## src/rtl/x_mem_player_2048x2.sv

```systemverilog
// Sequential sample reader for the 2048x2 sample memory: walks addresses 0..last,
// capturing one sample every div+1 cycles, in one-shot or looping mode.
module x_mem_player_2048x2 #(
  parameter int unsigned ADDR_W = 11,
  parameter int unsigned DATA_W = 2,
  parameter int unsigned DIV_W  = 16
) (
  input  logic              i_clk,
  input  logic              i_nrst,
  input  logic              i_start,
  input  logic              i_stop,
  input  logic              i_loop,
  input  logic [ADDR_W-1:0] i_last,
  input  logic [DIV_W-1:0]  i_div,
  output logic [ADDR_W-1:0] o_mem_addr,
  input  logic [DATA_W-1:0] i_mem_rdata,
  output logic [DATA_W-1:0] o_sample,
  output logic              o_sample_vld,
  output logic              o_busy,
  output logic              o_done
);

  typedef enum logic [0:0] {
    S_IDLE = 1'b0,
    S_PLAY = 1'b1
  } state_e;

  state_e              state_q, state_d;
  logic [ADDR_W-1:0]   addr_q, addr_d;
  logic [ADDR_W-1:0]   last_q, last_d;
  logic [DIV_W-1:0]    div_cnt_q, div_cnt_d;
  logic [DIV_W-1:0]    div_q, div_d;
  logic                loop_q, loop_d;
  logic [DATA_W-1:0]   sample_q, sample_d;
  logic                vld_q, vld_d;
  logic                busy_q, busy_d;
  logic                done_q, done_d;

  // State and output registers
  always_ff @(posedge i_clk or negedge i_nrst) begin
    if (!i_nrst) begin
      state_q   <= S_IDLE;
      addr_q    <= '0;
      last_q    <= '0;
      div_cnt_q <= '0;
      div_q     <= '0;
      loop_q    <= 1'b0;
      sample_q  <= '0;
      vld_q     <= 1'b0;
      busy_q    <= 1'b0;
      done_q    <= 1'b0;
    end else begin
      state_q   <= state_d;
      addr_q    <= addr_d;
      last_q    <= last_d;
      div_cnt_q <= div_cnt_d;
      div_q     <= div_d;
      loop_q    <= loop_d;
      sample_q  <= sample_d;
      vld_q     <= vld_d;
      busy_q    <= busy_d;
      done_q    <= done_d;
    end
  end

  // Next-state: strobes are single-cycle, wrap at last is explicit
  always_comb begin
    state_d   = state_q;
    addr_d    = addr_q;
    last_d    = last_q;
    div_cnt_d = div_cnt_q;
    div_d     = div_q;
    loop_d    = loop_q;
    sample_d  = sample_q;
    vld_d     = 1'b0;
    done_d    = 1'b0;

    case (state_q)
      S_IDLE: begin
        addr_d = '0;
        if (i_start && !i_stop) begin
          last_d    = i_last;
          div_d     = i_div;
          loop_d    = i_loop;
          div_cnt_d = '0;
          state_d   = S_PLAY;
        end
      end
      S_PLAY: begin
        if (i_stop) begin
          addr_d  = '0;
          state_d = S_IDLE;
        end else if (div_cnt_q != div_q) begin
          div_cnt_d = div_cnt_q + DIV_W'(1);
        end else begin
          sample_d  = i_mem_rdata;
          vld_d     = 1'b1;
          div_cnt_d = '0;
          if (addr_q != last_q) begin
            addr_d = addr_q + ADDR_W'(1);
          end else begin
            addr_d = '0;
            if (!loop_q) begin
              done_d  = 1'b1;
              state_d = S_IDLE;
            end
          end
        end
      end
      default: begin
        addr_d  = '0;
        state_d = S_IDLE;
      end
    endcase

    busy_d = (state_d == S_PLAY);
  end

  assign o_mem_addr   = addr_q;
  assign o_sample     = sample_q;
  assign o_sample_vld = vld_q;
  assign o_busy       = busy_q;
  assign o_done       = done_q;

endmodule

```

## config.mk

```make
export PLATFORM = asap7
export DESIGN_NAME = x_mem_player_2048x2
export DESIGN_NICKNAME = d
export VERILOG_FILES = /design/src/rtl/x_mem_player_2048x2.sv
export SDC_FILE = /design/constraint.sdc
export NUM_CORES = 1
export LEC_CHECK = 0
export BUFFER_PORTS_ARGS = -buffer_cell BUFx2_ASAP7_75t_R
export CAP_MARGIN = 25
export CORE_ASPECT_RATIO = 0.6
export CORE_UTILIZATION = 50
export CORNER = TC
export CTS_CLUSTER_SIZE = 10
export DETAILED_ROUTE_END_ITERATION = 6
export HOLD_SLACK_MARGIN = 10.0
export PLACE_DENSITY = 0.85
export SETUP_SLACK_MARGIN = 40.0
export SLEW_MARGIN = 20
export SYNTH_ARGS = -nofsm -noshare
export SYNTH_HDL_FRONTEND = slang
export SYNTH_SLANG_ARGS = --single-unit
export TNS_END_PERCENT = 100
```

## constraint.sdc

```tcl
# times in ps, capacitances in fF
create_clock -name i_clk -period 280 [get_ports i_clk]
set_input_delay 0 -clock i_clk [delete_from_list [all_inputs] [get_ports i_clk]]
set_output_delay 0 -clock i_clk [all_outputs]
set_load 0.5 [all_outputs]
```

==> flow_summary.yaml <==
outcome:
  outcome: "finished with violations"
  failing_checks: "setup timing"
sta:
  total_count_of_hold_check_failures_in_the_final_report: 0
  fin_crit_sh_pct: 110
  report.final.slew_viol_count: 0
  rsz0062_at_grt: "yes"
  timing.final.crit_period_ps: 309
  timing.fmax_mhz: 3230
  report.final.setup_viol: 28
  worst_slew_margin_rel_pct: 64.9
  worst_clock_skew_ps: 3.94
  worst_slack_ps: -29.4
  max_slew.worst_pin.slew_ps: 112
  setup_tns_ps: -442
placed_design:
  placement.io_buffers: 49
  place.gp.congestion: 0.571
  post-dp-hpwl_um: 718
floorplanning:
  dieArea_um2: 135
  start_util_pct: 51.0
  fp-row-count: 27
  dieWidth_um: 14.3
  design.portCount: 50
  die_height_um: 9.40
  core_area_um2: 89.4
global_routing:
  grt_pass1_wl_um: 1960
  gr-usage-m2_pct: 25.5
  global_route.overflow_total: 0
  gr-usage-m3_pct: 24.2
  first_global_vias: 3919
  grt.m4_usage_pct: 4.33
  grt_max_degree: 37
  grt-busiest-layer: "M2"
  grt.total_usage_pct: 11.7
yosys:
  synth-warning-count: 1
  post_synth_instance_area_um2: 45.6
  synthDominantAreaCellType: "DFFASRHQNx1_ASAP7_75t_R"
  async_reset_ff_share_pct: 100
  avgSynthCellArea_um2: 0.157
  dominantRegCellSynth: "DFFASRHQNx1_ASAP7_75t_R"
  netlist.area_leader.share_pct: 49.9
  synth_cell_type_count: 31
  cells_after_synthesis: 291
  synth.area.top_cells: "DFFASRHQNx1_ASAP7_75t_R (50%), AO21x1_ASAP7_75t_R (8.1%), NOR2x1_ASAP7_75t_R (6.9%)"
  seq_area_frac_synth_pct: 49.9
  synth_commonest_cells: "DFFASRHQNx1_ASAP7_75t_R (60), AO21x1_ASAP7_75t_R (42), NOR2x1_ASAP7_75t_R (36)"
  synthMostInstantiatedCell: "DFFASRHQNx1_ASAP7_75t_R"
  synth_seq_cells: 60
route:
  drcViolationCount: 0
  antenna_left: 0
  drt_pass1_iterations: 4
  drt-total-wl_um: 1270
  avgRoutedWirePerCell_um: 1.90
  vias: 4268
  detailed_route_iter0_violations: 83
  avgViaCountPerCell: 6.40
power_and_ir_drop:
  total_leakage_power_nw: 59.8
  cell_area_power_density_nw_per_um2: 9560
  peakVddDrop_uv: 3530
  design_power_total_uw: 686
min_path:
  hp-start: "i_div[8]"
  hold_path_class: "in2reg"
  hold_path_end: "div_q[8]"
  min_path_cells: 5
cts:
  cts.htree.levels: 3
  number_of_sinks_on_the_clock_net: 60
  clock_tree.buffer_depth: 2
  clock_tree_from_tritoncts: "done"
  cts.root.buffer_cell: "BUFx4_ASAP7_75t_R"
  clk_pin_slew_ps: 19
  insertion_delay_ps: 62
  number_of_buffers_created_by_cts: 9
layout:
  insertedDiodeCount: 0
  fin_util_pct: 80.3
  fill_cells: 315
  area_growth_pct: 57.5
  layout-drive-gt1-share_pct: 52.9
  finalNetCount: 642
  multiInputGateArea_um2: 21.4
  sequential_cell_area_um2: 22.7
setup_path:
  cp.arrival_ps: 354
  crit-reg2reg-launch: "div_cnt_q[4]"
  reg2reg_slack_ps: -29
  crit_type: "reg2reg"
  r2r.worst_path.cells: 6
  critical_path.startpoint_type: "register"
  cp.required_ps: 325
  crit_path_end_kind: "register"
  critical_path.max_fanout: 5
  crit-reg2reg-capture: "div_cnt_q[14]"
run:
  timing.max_cap.violations: 0
[worst max path at each step]
stage | from | endpoint | slack (ps)
final | div_cnt_q[4] | div_cnt_q[14] | -29
after global routing | div_cnt_q[4] | div_cnt_q[14] | -33
after CTS | div_cnt_q[6] | div_cnt_q[13] | -23
after detailed placement | div_cnt_q[11] | o_mem_addr[3] | -25
after global placement | div_cnt_q[6] | o_mem_addr[3] | -18
after floorplan | div_cnt_q[3] | div_cnt_q[13] | -27
[state kept, by name, summed over array words and instances, names as in the netlist]
signal,cells
o_busy,1
loop_q,1
o_done,1
o_sample_vld,1
last_q,11
o_mem_addr,11
div_cnt_q,16
div_q,16
o_sample,2
[worst max-delay path: stages, from the launching register on]
cell and delay (ps):
DFFASRHQNx1_ASAP7_75t_R 78, OR4x1_ASAP7_75t_R 45, OR4x2_ASAP7_75t_R 44, OR3x1_ASAP7_75t_R 41, OR4x1_ASAP7_75t_R 47, AOI21x1_ASAP7_75t_R 17, AO21x2_ASAP7_75t_R 20
[cell type report]
cell class | count | area share (%)
tap | 54 | 2.19
multi-input combinational | 196 | 29.9
sequential | 60 | 31.7
clock buffer | 16 | 2.60
timing repair buffer | 256 | 28.5
inverter | 25 | 1.54
tie | 60 | 3.66
[cell families (layout without fill, tap and decap cells)]
kind of cell | Yosys count | in the layout | synth area share [%]
other cells | 1 | 60 | 0.0960
xor+xnor | 30 | 30 | 10.8
flops | 60 | 60 | 49.9
buf+inv | 36 | 297 | 4.38
compound gates | 65 | 66 | 14.1
simple gates | 99 | 100 | 20.7
[metal layers]
metal,routed length (um),part of all wire [%],vias to the layer above
M7,0,0,-
M6,0,0,0
M5,34,2.7,0
M4,176,14,50
M3,633,50,397
M2,424,33,2268
M1,-,-,1553
[power by group]
part           internal [mW]  leakage [nW]  total [mW]  switching, mW
Combinational          0.146          48.0       0.235         0.0891
Sequential             0.216          9.56       0.243         0.0268
Clock                  0.118          2.30       0.208         0.0900
Total                  0.480          59.8       0.686          0.206
[through the flow]
step | hold WS [ps] | setup slack [ps] | area [um2] | cells
2_1_floorplan | -21.2 | -27.0 | 48.5 | 350
3_3_place_gp | 21.3 | -17.7 | 58.0 | 502
3_5_place_dp | 22.2 | -24.5 | 58.0 | 502
4_1_cts | 7.30 | -22.6 | 69.6 | 642
5_1_grt | 10.0 | -32.7 | 71.8 | 667
6_report | 11.8 | -29.4 | 71.8 | 667
[cells in the final DEF, fill, tap and decap left out, types with 4 or more instances in the layout]
cell,instances
AND3x1_ASAP7_75t_R,13
OR4x1_ASAP7_75t_R,9
BUFx2_ASAP7_75t_R,176
INVx1_ASAP7_75t_R,24
XNOR2x1_ASAP7_75t_R,8
AO21x1_ASAP7_75t_R,40
OAI21x1_ASAP7_75t_R,6
TIEHIx1_ASAP7_75t_R,60
XOR2x2_ASAP7_75t_R,13
DFFASRHQNx1_ASAP7_75t_R,60
OR3x1_ASAP7_75t_R,13
AO21x2_ASAP7_75t_R,5
AOI21x1_ASAP7_75t_R,7
XNOR2x2_ASAP7_75t_R,9
NOR2x1_ASAP7_75t_R,36
AND2x2_ASAP7_75t_R,4
BUFx6f_ASAP7_75t_R,9
BUFx4_ASAP7_75t_R,9
BUFx3_ASAP7_75t_R,73
NAND2x1_ASAP7_75t_R,6
[repair_timing]
item                                   4_1_cts  5_1_grt
resized for setup                            8        7
endpoints found under the hold margin       64       16
setup buffers                               14        9
hold buffers                               108       16
cloned                                       2        0
pin swaps                                   28       22
setup endpoints to repair                   32       32
Power figures use the tool's default switching activity.
